--- config.mk ---
export PLATFORM = asap7
export DESIGN_NAME = mux9_1_seq_flat
export DESIGN_NICKNAME = d
export VERILOG_FILES = /design/src/rtl/mux9_1_seq_if.sv /design/src/rtl/mux9_1_seq.sv /design/src/flat_wrapper.sv
export SDC_FILE = /design/constraint.sdc
export NUM_CORES = 1
export LEC_CHECK = 0
export BUFFER_PORTS_ARGS = -buffer_cell BUFx3_ASAP7_75t_R
export CAP_MARGIN = 20
export CORE_AREA = 1 1 42.6 42.8
export CORNER = BC
export DETAILED_ROUTE_END_ITERATION = 12
export DIE_AREA = 0 0 43.6 43.8
export HOLD_SLACK_MARGIN = 12.0
export SKIP_LAST_GASP = 1
export SLEW_MARGIN = 5
export SYNTH_ARGS = -nofsm -noshare
export SYNTH_HDL_FRONTEND = slang
export SYNTH_SLANG_ARGS = --single-unit
--- constraint.sdc ---
# times in ps, capacitances in fF
create_clock -name clk -period 220 [get_ports clk]
set_input_delay 22 -clock clk [delete_from_list [all_inputs] [get_ports clk]]
set_output_delay 22 -clock clk [all_outputs]
set_load 2 [all_outputs]
--- src/rtl/mux9_1_seq_if.sv ---
// mux9_1_seq_if
//   Bundles the lane-collector handshake and data signals.
//   master : the side that issues start/adv and presents the lane results
//   slave  : the collector itself (mux9_1_seq)
//   start, adv      : pass framing and per-lane capture request
//   I0..I8          : WIDTH-bit lane results, lane k selected by SD9==k
//   SD9             : current lane select, shared with the paired 1:9 demux
//   Dout/dout_valid : registered captured lane data and its one-cycle strobe
//   busy/done       : pass in progress / one-cycle end-of-pass pulse
interface mux9_1_seq_if #(
  parameter int WIDTH = 128
);
  logic             start;
  logic             adv;
  logic [WIDTH-1:0] I0, I1, I2, I3, I4, I5, I6, I7, I8;
  logic [3:0]       SD9;
  logic [WIDTH-1:0] Dout;
  logic             dout_valid;
  logic             busy;
  logic             done;

  modport master (
    output start, adv, I0, I1, I2, I3, I4, I5, I6, I7, I8,
    input  SD9, Dout, dout_valid, busy, done
  );

  modport slave (
    input  start, adv, I0, I1, I2, I3, I4, I5, I6, I7, I8,
    output SD9, Dout, dout_valid, busy, done
  );
endinterface

--- src/rtl/mux9_1_seq.sv ---
// mux9_1_seq
//   Collecting end of the 9-lane round distribution path. Walks a 4-bit lane
//   select from 0 to LAST, one step per adv, capturing the selected lane
//   result into a registered output stream. The same select drives the
//   paired 1:9 demux so both ends always address the same lane.
// Ports:
//   clk   : rising-edge clock
//   rst_n : asynchronous active-low reset
//   bus   : mux9_1_seq_if.slave (start, adv, I0..I8 in; SD9, Dout,
//           dout_valid, busy, done out)
// Parameters:
//   WIDTH : lane / Dout width
//   LAST  : highest lane index visited per pass (0..8)
module mux9_1_seq #(
  parameter int WIDTH = 128,
  parameter int LAST  = 8
) (
  input logic         clk,
  input logic         rst_n,
  mux9_1_seq_if.slave bus
);

  localparam logic [3:0] LAST_SEL = 4'(LAST);

  typedef enum logic [1:0] {
    IDLE = 2'd0,
    RUN  = 2'd1,
    DONE = 2'd2
  } state_t;

  state_t           state, state_nxt;
  logic [3:0]       sel_p0, sel_nxt;
  logic             cap_p0;
  logic [WIDTH-1:0] lane_p0;
  logic [WIDTH-1:0] dout_p1;
  logic             vld_p1;

  // Stage p0: select current lane; SD9 never leaves 0..LAST, so the
  // default arm is unreachable in normal operation.
  always_comb begin
    lane_p0 = '0;
    case (sel_p0)
      4'd0:    lane_p0 = bus.I0;
      4'd1:    lane_p0 = bus.I1;
      4'd2:    lane_p0 = bus.I2;
      4'd3:    lane_p0 = bus.I3;
      4'd4:    lane_p0 = bus.I4;
      4'd5:    lane_p0 = bus.I5;
      4'd6:    lane_p0 = bus.I6;
      4'd7:    lane_p0 = bus.I7;
      4'd8:    lane_p0 = bus.I8;
      default: lane_p0 = '0;
    endcase
  end

  always_comb begin
    state_nxt = state;
    sel_nxt   = sel_p0;
    cap_p0    = 1'b0;
    case (state)
      IDLE: begin
        sel_nxt = 4'd0;
        if (bus.start) state_nxt = RUN;
      end
      RUN: begin
        // start is deliberately not looked at here: a pass cannot restart.
        if (bus.adv) begin
          cap_p0 = 1'b1;
          if (sel_p0 == LAST_SEL) begin
            sel_nxt   = 4'd0;
            state_nxt = DONE;
          end else begin
            sel_nxt = sel_p0 + 4'd1;
          end
        end
      end
      DONE: begin
        sel_nxt   = 4'd0;
        state_nxt = IDLE;
      end
      default: begin
        sel_nxt   = 4'd0;
        state_nxt = IDLE;
      end
    endcase
  end

  // Stage p1: registered state, select, captured data and its strobe.
  // Dout is cleared by reset but otherwise only changes on a capture, so it
  // persists through DONE/IDLE and across the next start.
  always_ff @(posedge clk or negedge rst_n) begin
    if (!rst_n) begin
      state   <= IDLE;
      sel_p0  <= 4'd0;
      vld_p1  <= 1'b0;
      dout_p1 <= '0;
    end else begin
      state  <= state_nxt;
      sel_p0 <= sel_nxt;
      vld_p1 <= cap_p0;
      if (cap_p0) dout_p1 <= lane_p0;
    end
  end

  // busy/done decode the registered state, so they are glitch-free and
  // drop immediately on reset along with the state.
  assign bus.SD9        = sel_p0;
  assign bus.Dout       = dout_p1;
  assign bus.dout_valid = vld_p1;
  assign bus.busy       = (state == RUN);
  assign bus.done       = (state == DONE);

endmodule
--- src/flat_wrapper.sv ---
// flat-port wrapper written by rule: the top's interface ports become plain ports
module mux9_1_seq_flat 
#(
  parameter int WIDTH = 128,
  parameter int LAST  = 8
)
  (clk, rst_n, bus_start, bus_adv, bus_I0, bus_I1, bus_I2, bus_I3, bus_I4, bus_I5, bus_I6, bus_I7, bus_I8, bus_SD9, bus_Dout, bus_dout_valid, bus_busy, bus_done);
  mux9_1_seq_if #(.WIDTH(WIDTH)) bus_i ();
  input logic clk;
  input logic rst_n;
  input wire logic [$bits(bus_i.start)-1:0] bus_start;
  input wire logic [$bits(bus_i.adv)-1:0] bus_adv;
  input wire logic [$bits(bus_i.I0)-1:0] bus_I0;
  input wire logic [$bits(bus_i.I1)-1:0] bus_I1;
  input wire logic [$bits(bus_i.I2)-1:0] bus_I2;
  input wire logic [$bits(bus_i.I3)-1:0] bus_I3;
  input wire logic [$bits(bus_i.I4)-1:0] bus_I4;
  input wire logic [$bits(bus_i.I5)-1:0] bus_I5;
  input wire logic [$bits(bus_i.I6)-1:0] bus_I6;
  input wire logic [$bits(bus_i.I7)-1:0] bus_I7;
  input wire logic [$bits(bus_i.I8)-1:0] bus_I8;
  output wire logic [$bits(bus_i.SD9)-1:0] bus_SD9;
  output wire logic [$bits(bus_i.Dout)-1:0] bus_Dout;
  output wire logic [$bits(bus_i.dout_valid)-1:0] bus_dout_valid;
  output wire logic [$bits(bus_i.busy)-1:0] bus_busy;
  output wire logic [$bits(bus_i.done)-1:0] bus_done;
  assign bus_i.start = bus_start;
  assign bus_i.adv = bus_adv;
  assign bus_i.I0 = bus_I0;
  assign bus_i.I1 = bus_I1;
  assign bus_i.I2 = bus_I2;
  assign bus_i.I3 = bus_I3;
  assign bus_i.I4 = bus_I4;
  assign bus_i.I5 = bus_I5;
  assign bus_i.I6 = bus_I6;
  assign bus_i.I7 = bus_I7;
  assign bus_i.I8 = bus_I8;
  assign bus_SD9 = bus_i.SD9;
  assign bus_Dout = bus_i.Dout;
  assign bus_dout_valid = bus_i.dout_valid;
  assign bus_busy = bus_i.busy;
  assign bus_done = bus_i.done;
  mux9_1_seq #(.WIDTH(WIDTH), .LAST(LAST)) u_core (.clk(clk), .rst_n(rst_n), .bus(bus_i));
endmodule
Word-level counts from Yosys, hierarchy flattened
Index checks and enable logic that the tools add are counted.
{"block": "word_totals", "ff_bits": 135, "out_inout_bits": 135, "inputBits": 1156}
{"block": "classes", "addsub": 1, "n_mux": 10, "reduce_logical": 3, "eq_ne": 13}
{"operator": "128-bit case mux with 9 select lines", "n": 1}
{"operator": "4-bit by 3-bit equality test with 1-bit output (second input constant)", "n": 4}
{"operator": "4-bit 2-to-1 mux", "n": 3}
{"operator": "4-bit by 2-bit equality test with 1-bit output (second input constant)", "n": 2}
{"operator": "2-bit 2-to-1 mux", "n": 3}
{"operator": "4-bit by 1-bit adder with 4-bit output (second input constant)", "n": 1}
{"operator": "4-bit by 1-bit equality test with 1-bit output (second input constant)", "n": 1}
{"operator": "4-bit equality test (second input constant)", "n": 1}
{"operator": "4-bit zero test", "n": 1}
{"operator": "2-bit inequality test (second input constant)", "n": 2}
{"operator": "2-bit case mux with 2 select lines", "n": 1}
{"operator": "3-bit AND reduction", "n": 1}
{"operator": "2-bit by 1-bit equality test with 1-bit output (second input constant)", "n": 1}
{"operator": "2-bit equality test (second input constant)", "n": 1}
{"operator": "2-bit zero test", "n": 1}
{"operator": "1-bit 2-to-1 mux", "n": 2}
{"operator": "2-bit by 1-bit inequality test with 1-bit output (second input constant)", "n": 1}

Logic depth before layout (Yosys ltp)
Gate-level depths: netlist of run 1.
{"block": "logic_depth", "ltp_word": 4, "depth_mapped": 8}

Worst setup path after synthesis of run 1
No wires, ideal clock.
{"block": "synth_path", "kind": "reg-to-reg", "from": "register u_core.sel_p0[2], in the netlist u_core.bus.SD9[2]", "to": "register u_core.dout_p1[53], in the netlist u_core.bus.Dout[53]", "t_arrival_ps": 182.8, "synth_period_minus_slack_ps": 197.4, "setup_slack_ps": 22.6, "path_stages_with_launch": 9, "setup_time_ps": 14.6, "required_ps": 205.4, "path_cell_list": "DFFASRHQNx1 > BUFx6f > INVx5 > BUFx6f > OR4x2 > BUFx6f > OA222x2 > AO32x1 > INVx2"}
{"block": "synth_via", "elab_chain_len": 2}
{"item": "start, declared", "line": "mux9_1_seq.sv:32", "rtl": "logic [3:0] sel_p0, sel_nxt;"}
{"item": "start signal, assigned", "line": "mux9_1_seq.sv:99", "rtl": "sel_p0 <= sel_nxt;"}
{"item": "4-bit equality test (tied with other cells)", "line": "mux9_1_seq.sv:42", "rtl": "case (sel_p0)"}
{"item": "128-bit case mux with 9 select lines (*)", "line": "mux9_1_seq.sv:42"}
{"item": "end signal, assigned", "line": "mux9_1_seq.sv:101", "rtl": "if (cap_p0) dout_p1 <= lane_p0;"}
{"item": "end, declared", "line": "mux9_1_seq.sv:35", "rtl": "logic [WIDTH-1:0] dout_p1;"}
Mark *: on every way between the ends. The rest lies on a longest branch, timed or not.
A chain may end at the register's enable or synchronous reset.

Worst setup path in the final report of run 1
{"block": "layout_path", "from": "register u_core.sel_p0[1], in the netlist u_core.bus.SD9[1]", "to": "register u_core.dout_p1[18], in the netlist u_core.bus.Dout[18]"}
Same word-level chain as after synthesis.

==> flow_summary.ini, run 1 <==
[pwr]
p_sw_mw = 6.74
pwr-share-clk_pct = 8.7
p_leak_nw = 310
p_int_mw = 9.24
power_frac_seq_pct = 12.1
irDropWorstVdd_mv = 10.5
p_comb_share_pct = 79.1
swShare_pct = 42.2
p_per_area_nw_per_um2 = 31900

[yosys]
syn_area_um2 = 219
yosys.area.top_type = DFFASRHQNx1
synth-simple-area-share_pct = 15.1
synth_fa_ha_area_share_pct = 0
syn_avg_cell_area_um2 = 0.121
synthTopCellsByArea = DFFASRHQNx1 23%, AND2x2 12%, AO21x1 11%
synth-compound-area-share_pct = 50.2
yosysWarnings = 1
netlist.area_leader.share_pct = 23.4
ys_types = 34
synth_comb_area_leader = compound AO/OA/AOI/OAI gates
ys_seq_area_share_pct = 23.4
synth-xor-area-share_pct = 0.0733
syn_inst = 1803
synth_seq_cells = 135

[die]
initial_core_util_pct = 12.7
core_um2 = 1730
die_height_um = 43.8
rows = 154
io_pins = 1291
die-area_um2 = 1910
die_width_um = 43.6

[placement]
placed_cells_incl_taps = 3606
place.port_buffers = 1290
gp_congestion = 0.653
place_hpwl_um = 18800

[worst_setup_path]
slowest_delay_ps = 49
path_cells = BUFx3, BUFx4f, AND2x2, AO21x1, AO221x1, OA22x2
critPathMaxFanout = 33
crit_start = u_core.bus.SD9[1]
crit_buf_inv = 2
r2r-start = u_core.bus.SD9[1]
critical-path-top-delay-family = compound AO/OA/AOI/OAI gates
worst-endpoint-arrival_ps = 299
crit_required_ps = 280
endpoint_kind = flop
cp-start-kind = flop
cpMaxStageDelayCell = DFFASRHQNx1
path_class = flop to flop

[sta]
finalHoldViolations = 0
rsz0062_at_grt = true
min_period_over_period_pct = 108
max_freq_mhz = 4190
tightest_slew_ps = 96.4
finClkSkew_ps = 6.43
final-setup-viol-count = 108
fin_ws_ps = -18.5
fin_hold_ws_ps = 8.59
final_max_slew_viol_count = 0
period_needed_ps = 239
relSlewSlack_pct = 69.9

[min_path]
min_from = bus_I7[60]
hold_path_class = primary input to flop

[drt]
antenna_left = 0
dr_total_vias = 38900
wl_m4_um = 3300
drt_iter0_markers = 979
drt-m2-wl_um = 7900
wl_um = 23200
firstDrtPassIters = 4
drt-vias-per-instance = 7.29
wl_m3_um = 10400
drc = 0
avgRoutedWirePerCell_um = 4.34

[clock_tree]
cts-root-buf = BUFx8
clk_latency_ps = 68
ctsHtreeMaxLevel = 4
path_clk_slew_ps = 11
cts.path.max_buffers = 2
cts.sinks = 135
cts_buffers = 17
cts_tree = done

[flow_run]
drv_cap = 0

[global_route]
grt_pass1_wl_um = 27400
grt_pass1_vias = 30300
track_usage_pct = 13.2
grt_max_degree = 36
overflow = 0

[outcome]
violations = setup timing
status = complete, but fails checks

[finish]
num_antenna_cells = 0
num-nets-final = 6093
utilization_pct = 29.0
drive_gt1_share_pct = 76.2
area_growth_pct = 129
instances_no_fill = 5336
sequential cells by signal (all words and copies together), names as in the netlist:
name / flops
u_core.bus.Dout: 128
u_core.bus.SD9: 4
u_core.state: 2
u_core.bus.dout_valid: 1
logic make-up (layout without fill, tap and decap cells):
| logic type | Yosys count | count (layout) |
|---|---|---|
| AOI/OAI and AO/OA | 902 | 902 |
| buffers and inverters | 390 | 3402 |
| and+or+nand+nor | 374 | 375 |
| DFF | 135 | 135 |
| other | 1 | 135 |
| xor gates and xnor gates | 1 | 1 |
worst reg2reg max path, stage by stage (launching register included):
cell	delay (ps)
DFFASRHQNx1	49
BUFx3	26
BUFx4f	24
AND2x2	60
AO21x1	20
AO221x1	31
OA22x2	24
Yosys cell counts, drive strengths merged:
master	instances
AND4	2
OA222	15
AO221	114
XNOR2	1
TIEHI	1
AO21	283
OR3	5
AND3	15
AO222	40
AO32	165
OR2	10
OA211	1
NOR2	4
NAND2	31
AOI21	30
INV	182
OA21	23
OA31	25
BUF	208
AOI22	15
AND2	288
AO22	125
DFFASRHQN	135
OA22	66
OR4	19
metal layers:
layer	share of wire, %	track usage, %
M2	34	25.8
M3	45	24.8
M4	14	8.63
M5	6.7	5.73
M6	0.11	0.273
M7	0.022	0
power groups by stage:
stage	Combinational [mW]	Sequential [mW]	Clock, mW
after floorplan	6.71	1.91	0
after global placement	10.5	1.95	0
after detailed placement	10.5	1.95	0
after CTS	11.6	1.93	1.41
after global routing	13.0	1.95	1.44
final	12.6	1.94	1.40
per-stage QoR:
step           total power, mW  setup WS (ps)  setup TNS (ps)  instance area [um^2]
2_1_floorplan             8.63           22.6               0                   225
3_3_place_gp              12.5          -18.9            -468                   356
3_5_place_dp              12.5          -19.7            -619                   356
4_1_cts                   15.0          -9.69            -461                   426
5_1_grt                   16.4          -20.8           -1431                   501
6_report                  16.0          -18.5            -853                   501
final cells by class:
type	count	area [um^2]
clock buffers	20	5.95
clock inverters	12	1.31
fillers	7634	1230
inverters	182	8.44
multi-input cells	1278	146
flip-flops and latches	135	51.2
well taps	386	11.3
tie cells	135	5.90
repair buffers	3188	270
repair_timing:
item,CTS,global route
pin swaps,39,67
endpoints found under the hold margin,258,128
hold buffers,736,890
setup endpoints to repair,116,125
gates cloned,7,22
setup buffers,28,19
resized for setup,138,130
worst paths after layout:
kind | cells past startpoint | to | slack, ps
hold / removal | 4 | u_core.bus.Dout[60] | 9
setup / recovery | 6 | u_core.bus.Dout[18] | -19
max in group asynchronous | 7 | u_core.bus.Dout[110] | 123
setup reg to reg | 6 | u_core.bus.Dout[18] | -19
hold reg to reg | 2 | u_core.bus.Dout[98] | 50
min in group asynchronous | 6 | u_core.bus.SD9[2] | 27
layout by cell type, fill, tap and decap left out, types with 25 or more instances in the layout:
cell type and count:
BUFx2 1628, BUFx3 1387, AND2x2 266, AO21x1 256
INVx1 167, AO32x1 164, DFFASRHQNx1 135, TIEHIx1 135
AO221x1 111, AO22x1 105, BUFx6f 99, OA22x2 66
BUFx12f 48, AO222x2 40, NAND2x1 31, AOI21x1 30
AO21x2 27, OA31x2 25
Note: power is estimated with default switching activity, not from simulation.
==> inputs of run 2 (changes only) <==
Settings changed: CORE_AREA 1 1 42.6 42.8 to 1.2 1.2 42.8 43, DIE_AREA 0 0 43.6 43.8 to 0 0 44 44.2.
==> run 2 against run 1 <==
Against the previous run:
- the flow still finishes with violations (setup timing)
- register-to-register slack better by 4 ps
- worst setup slack better by 4.2 ps
- clock-buffer cell count up 4
- utilization up 0.21 points
- power up 3.6%
- critical path type unchanged
- critical endpoint is now u_core.state[0]
==> flow_summary.ini, run 2 (synthesis gave the netlist of run 1 again) <==
[outcome]
violations = setup timing
status = complete, but fails checks

[drt]
drt_iter0_markers = 921
firstDrtPassIters = 5
drt-vias-per-instance = 7.41
wl_um = 23900
dr_total_vias = 39800
avgRoutedWirePerCell_um = 4.45
drc = 0
antenna_left = 0

[clock_tree]
ctsHtreeMaxLevel = 4
cts_buffers = 17
cts.path.max_buffers = 2
cts-root-buf = BUFx8
path_clk_slew_ps = 11
clk_latency_ps = 69
cts.sinks = 135
cts_tree = done

[worst_setup_path]
path_class = flop to flop
crit_start = u_core.bus.SD9[1]
cp-start-kind = flop
r2r_cells = 9
crit_required_ps = 278
worst-endpoint-arrival_ps = 293
r2r-start = u_core.bus.SD9[1]
r2r_slack_ps = -14
critPathMaxFanout = 8
endpoint_kind = flop
r2r-end = u_core.state[0]

[global_route]
grt_pass1_vias = 30400
grt_max_degree = 33
overflow = 0
grt_pass1_wl_um = 27700
track_usage_pct = 13.1

[finish]
num-nets-final = 6125
largest_register_ffs = 128
nFillCells = 7554
area_growth_pct = 130
layout_commonest_cell = BUFx2
mostFrequentLayoutCells = 1628 x BUFx2, 1403 x BUFx3, 270 x AND2x2
seq_area_um2 = 51.2
num_antenna_cells = 0
multi_input_area_um2 = 146
postLayoutCellArea_um2 = 504
drive_gt1_share_pct = 76.5

[sta]
max_freq_mhz = 4270
period_needed_ps = 234
finalHoldViolations = 0
final.setup.tns_ps = -765
rsz0062_at_grt = true
relSlewSlack_pct = 58.7
fin_ws_ps = -14.3
tightest_slew_ps = 132
min_period_over_period_pct = 107
final_max_slew_viol_count = 0
final-setup-viol-count = 121
finClkSkew_ps = 8.44

[pwr]
power_mw = 16.5
irDropWorstVdd_mv = 14.5
p_leak_nw = 313
p_per_area_nw_per_um2 = 32800

[placement]
place_area_um2 = 355
place_hpwl_um = 19000
place.port_buffers = 1290
gp_congestion = 0.650

[die]
die_width_um = 44
initial_core_util_pct = 12.7
die-area_um2 = 1940
die_height_um = 44.2
rows = 154
core_um2 = 1730
io_pins = 1291

[min_path]
min_to = u_core.bus.Dout[41]
hold_path_class = primary input to flop
whs_path_depth = 4
min_from = bus_I8[41]

[flow_run]
drv_cap = 0
[run 2: cell count changes in the layout (fill, tap and decap cells not counted), moves of 7 or more]
cell / delta
AO21x1: +13
AO21x2: -13
BUFx6f: +21
BUFx3: +16
AO22x1: -23
AO22x2: +23
AND2x4: -7
[run 2: how the worst max path moves through the flow]
stage,end,cells past startpoint
floorplan,u_core.bus.Dout[53],8
CTS,bus_SD9[0],5
global placement,u_core.bus.Dout[24],7
detailed placement,u_core.bus.Dout[56],7
global route,u_core.state[0],9
finish,u_core.state[0],9
[run 2: area by class of cell]
cell class / count / area share, %
multi-input cells: 1277 / 29.0
inverters: 182 / 1.67
clock inverters: 8 / 0.142
well taps: 386 / 2.23
tie cells: 135 / 1.17
flip-flops and latches: 135 / 10.2
repair buffers: 3221 / 54.4
clock buffers: 24 / 1.30
[run 2: per-stage QoR]
step	util, %	hold slack, ps	cells	setup slack, ps
4_1_cts	24.6	-25.2	4408	-7.70
3_3_place_gp	20.6	38.8	3605	-11.9
3_5_place_dp	20.6	38.3	3605	-14.0
2_1_floorplan	-	5.10	1937	22.6
5_1_grt	29.2	-1.30	5368	-19.5
6_report	29.2	6.28	5368	-14.3
[run 2: worst max-delay path: stages (launching register included)]
cell and delay (ps):
DFFASRHQNx1 45, BUFx6f 19, INVx6 8, BUFx6f 14
BUFx12f 13, OR4x2 38, BUFx6f 19, BUFx6f 17
OR3x1 18, OA211x2 26
[run 2: power breakdown]
group / internal (mW) / switching [mW]
clock network: 0.878 / 0.545
logic: 7.02 / 6.16
registers: 1.71 / 0.238
total: 9.60 / 6.94
[run 2: what timing repair did]
action                     4_1_cts  5_1_grt
setup buffers                   24       53
resized for setup              114      184
hold buffers                   735      895
hold endpoints to repair       217      128
cloned                          13       23
pin swaps                       38      159
setup endpoints to repair      107      133
[run 2: layer usage]
metal / wire length [um] / track usage [%] / vias up / share of wire, %
M1: - / - / 13100 / -
M6: 35 / 0.239 / 4 / 0.15
M7: 0 / 0 / - / 0
M2: 7930 / 25.9 / 20600 / 33
M3: 10700 / 24.6 / 4980 / 45
M4: 3560 / 8.44 / 1071 / 15
M5: 1650 / 5.64 / 18 / 6.9
==> inputs of run 3 (changes only) <==
Clock period 220 ps to 240 ps, I/O delays scaled along.
==> run 3 against run 2 <==
Against the previous run:
- the flow still finishes with violations (setup timing)
- clock-buffer cell count unchanged
- register-to-register slack better by 3 ps
- worst setup slack better by 2.8 ps
==> flow_summary.ini, run 3 (synthesis gave the netlist of run 1 again) <==
[die]
die_height_um = 44.2
io_pins = 1291
core_um2 = 1730
rows = 154
initial_core_util_pct = 12.7
die_width_um = 44
die-area_um2 = 1940

[placement]
place_area_um2 = 349
placed_cells_incl_taps = 3539
place.port_buffers = 1290
gp_congestion = 0.649
place_hpwl_um = 18600

[sta]
final_max_slew_viol_count = 0
fin_ws_ps = -11.6
final-setup-viol-count = 20
min_period_over_period_pct = 105
relSlewSlack_pct = 52.1
fin_hold_ws_ps = 8.57
rsz0062_at_grt = true
tightest_slew_ps = 153
final.setup.tns_ps = -71.3
max_freq_mhz = 3980
finClkSkew_ps = 6.75
finalHoldViolations = 0
period_needed_ps = 252

[finish]
nFillCells = 7657
num-nets-final = 5820
largest_register_ffs = 128
area_growth_pct = 115
mostFrequentLayoutCells = 1457 x BUFx2, 1359 x BUFx3, 280 x AO21x1
drive_gt1_share_pct = 73.7
num_antenna_cells = 0
postLayoutCellArea_um2 = 470
layout_commonest_cell = BUFx2
instances_no_fill = 5063

[global_route]
grt_pass1_wl_um = 27000
track_usage_pct = 12.7
grt_max_degree = 50
overflow = 0
grt_pass1_vias = 29400

[worst_setup_path]
r2r-start = u_core.bus.SD9[1]
path_cells = INVx3, BUFx12f, AND2x4, AO22x1, AO21x1, OA22x2
endpoint_kind = flop
r2r_cells = 6
cpMaxStageDelayCell = DFFASRHQNx1
path_class = flop to flop
slowest_delay_ps = 50
cp-start-kind = flop
crit_required_ps = 298
critPathMaxFanout = 49
worst-endpoint-arrival_ps = 310
r2r_slack_ps = -12
r2r-end = u_core.bus.Dout[76]

[pwr]
p_leak_nw = 284
power_frac_seq_pct = 12.7
pwr-share-clk_pct = 9.4
p_sw_mw = 6.00
p_comb_share_pct = 77.9
swShare_pct = 42.7
irDropWorstVdd_mv = 9.56
p_per_area_nw_per_um2 = 29900
p_int_mw = 8.05

[drt]
drt_iter0_markers = 793
avgRoutedWirePerCell_um = 4.44
wl_m4_um = 3320
wl_um = 22500
wl_m3_um = 9910
antenna_left = 0
dr_total_vias = 37300
drt-m2-wl_um = 7600
drt-vias-per-instance = 7.37
drc = 0
firstDrtPassIters = 5

[outcome]
status = complete, but fails checks
violations = setup timing

[min_path]
min_to = u_core.bus.Dout[124]
hold_path_class = primary input to flop
min_from = bus_I4[124]
whs_path_depth = 4

[clock_tree]
path_clk_slew_ps = 11
cts.sinks = 135
ctsHtreeMaxLevel = 4
clk_latency_ps = 67
cts.path.max_buffers = 2
cts_tree = done
cts-root-buf = BUFx8
cts_buffers = 17

[flow_run]
drv_cap = 0
-- run 3: cell types whose count changed in the layout (fill, tap and decap cells not counted), sizes merged --
cell / before / now
CKINVDC: 0 / 1
BUF: 3245 / 2939
AND2: 288 / 289
INV: 190 / 189
-- run 3: metrics by stage --
stage	setup WS, ps	total power [mW]	utilization, %
after floorplan	42.6	7.91	-
after global placement	-10.3	11.2	20.2
after detailed placement	-9.68	11.2	20.2
after CTS	0.342	13.1	23.7
after global routing	-15.3	14.5	27.2
final	-11.6	14.0	27.2
-- run 3: what timing repair did --
action / in CTS / in global routing
resized for setup: 14 / 70
setup buffers: 1 / 28
pin swaps: 1 / 22
hold endpoints to repair: 174 / 124
hold buffers: 715 / 740
gates cloned: 0 / 9
endpoints found under the setup margin: 50 / 123
-- run 3: power by group through the flow --
stage          clock network (mW)  registers (mW)  logic [mW]
3_3_place_gp                    0            1.80        9.37
4_1_cts                      1.34            1.77        10.0
5_1_grt                      1.36            1.80        11.3
3_5_place_dp                    0            1.80        9.38
2_1_floorplan                   0            1.75        6.15
6_report                     1.32            1.78        11.0
-- run 3: critical path, delay by kind of cell, from the launching register on --
family                 cells  cell delay (ps)
buffers and inverters      2               32
DFF                        1               50
AOI/OAI and AO/OA          3               67
and+or+nand+nor            1               44
-- run 3: worst max path at each step --
stage	slack, ps	to	from	cells past startpoint
floorplan	43	u_core.bus.Dout[53]	u_core.bus.SD9[2]	8
global placement	-10	u_core.bus.Dout[76]	u_core.bus.SD9[1]	6
detailed placement	-10	u_core.bus.Dout[120]	u_core.state[1]	5
global route	-15	u_core.bus.Dout[41]	u_core.bus.SD9[1]	7
finish	-12	u_core.bus.Dout[76]	u_core.bus.SD9[1]	6
CTS	0.3	u_core.bus.Dout[33]	u_core.bus.SD9[0]	7
-- run 3: cell type report --
type | instances | area (um^2) | share of cell area [%]
tie cells | 135 | 5.90 | 1.26
multi-input cells | 1278 | 145 | 30.8
clock inverters | 8 | 0.700 | 0.149
inverters | 182 | 8.60 | 1.83
repair buffers | 2915 | 241 | 51.3
flip-flops and latches | 135 | 51.2 | 10.9
clock buffers | 24 | 6.60 | 1.40
well taps | 386 | 11.3 | 2.39
-- run 3: routing by layer --
metal  up-vias  part of all wire [%]  GRT usage (%)
M7           -                0.0044              0
M6           8                  0.20          0.430
M5          26                   7.3           5.84
M4         961                    15           7.97
M3        4464                    44           23.3
M2       19300                    34           25.4
M1       12500                     -              -
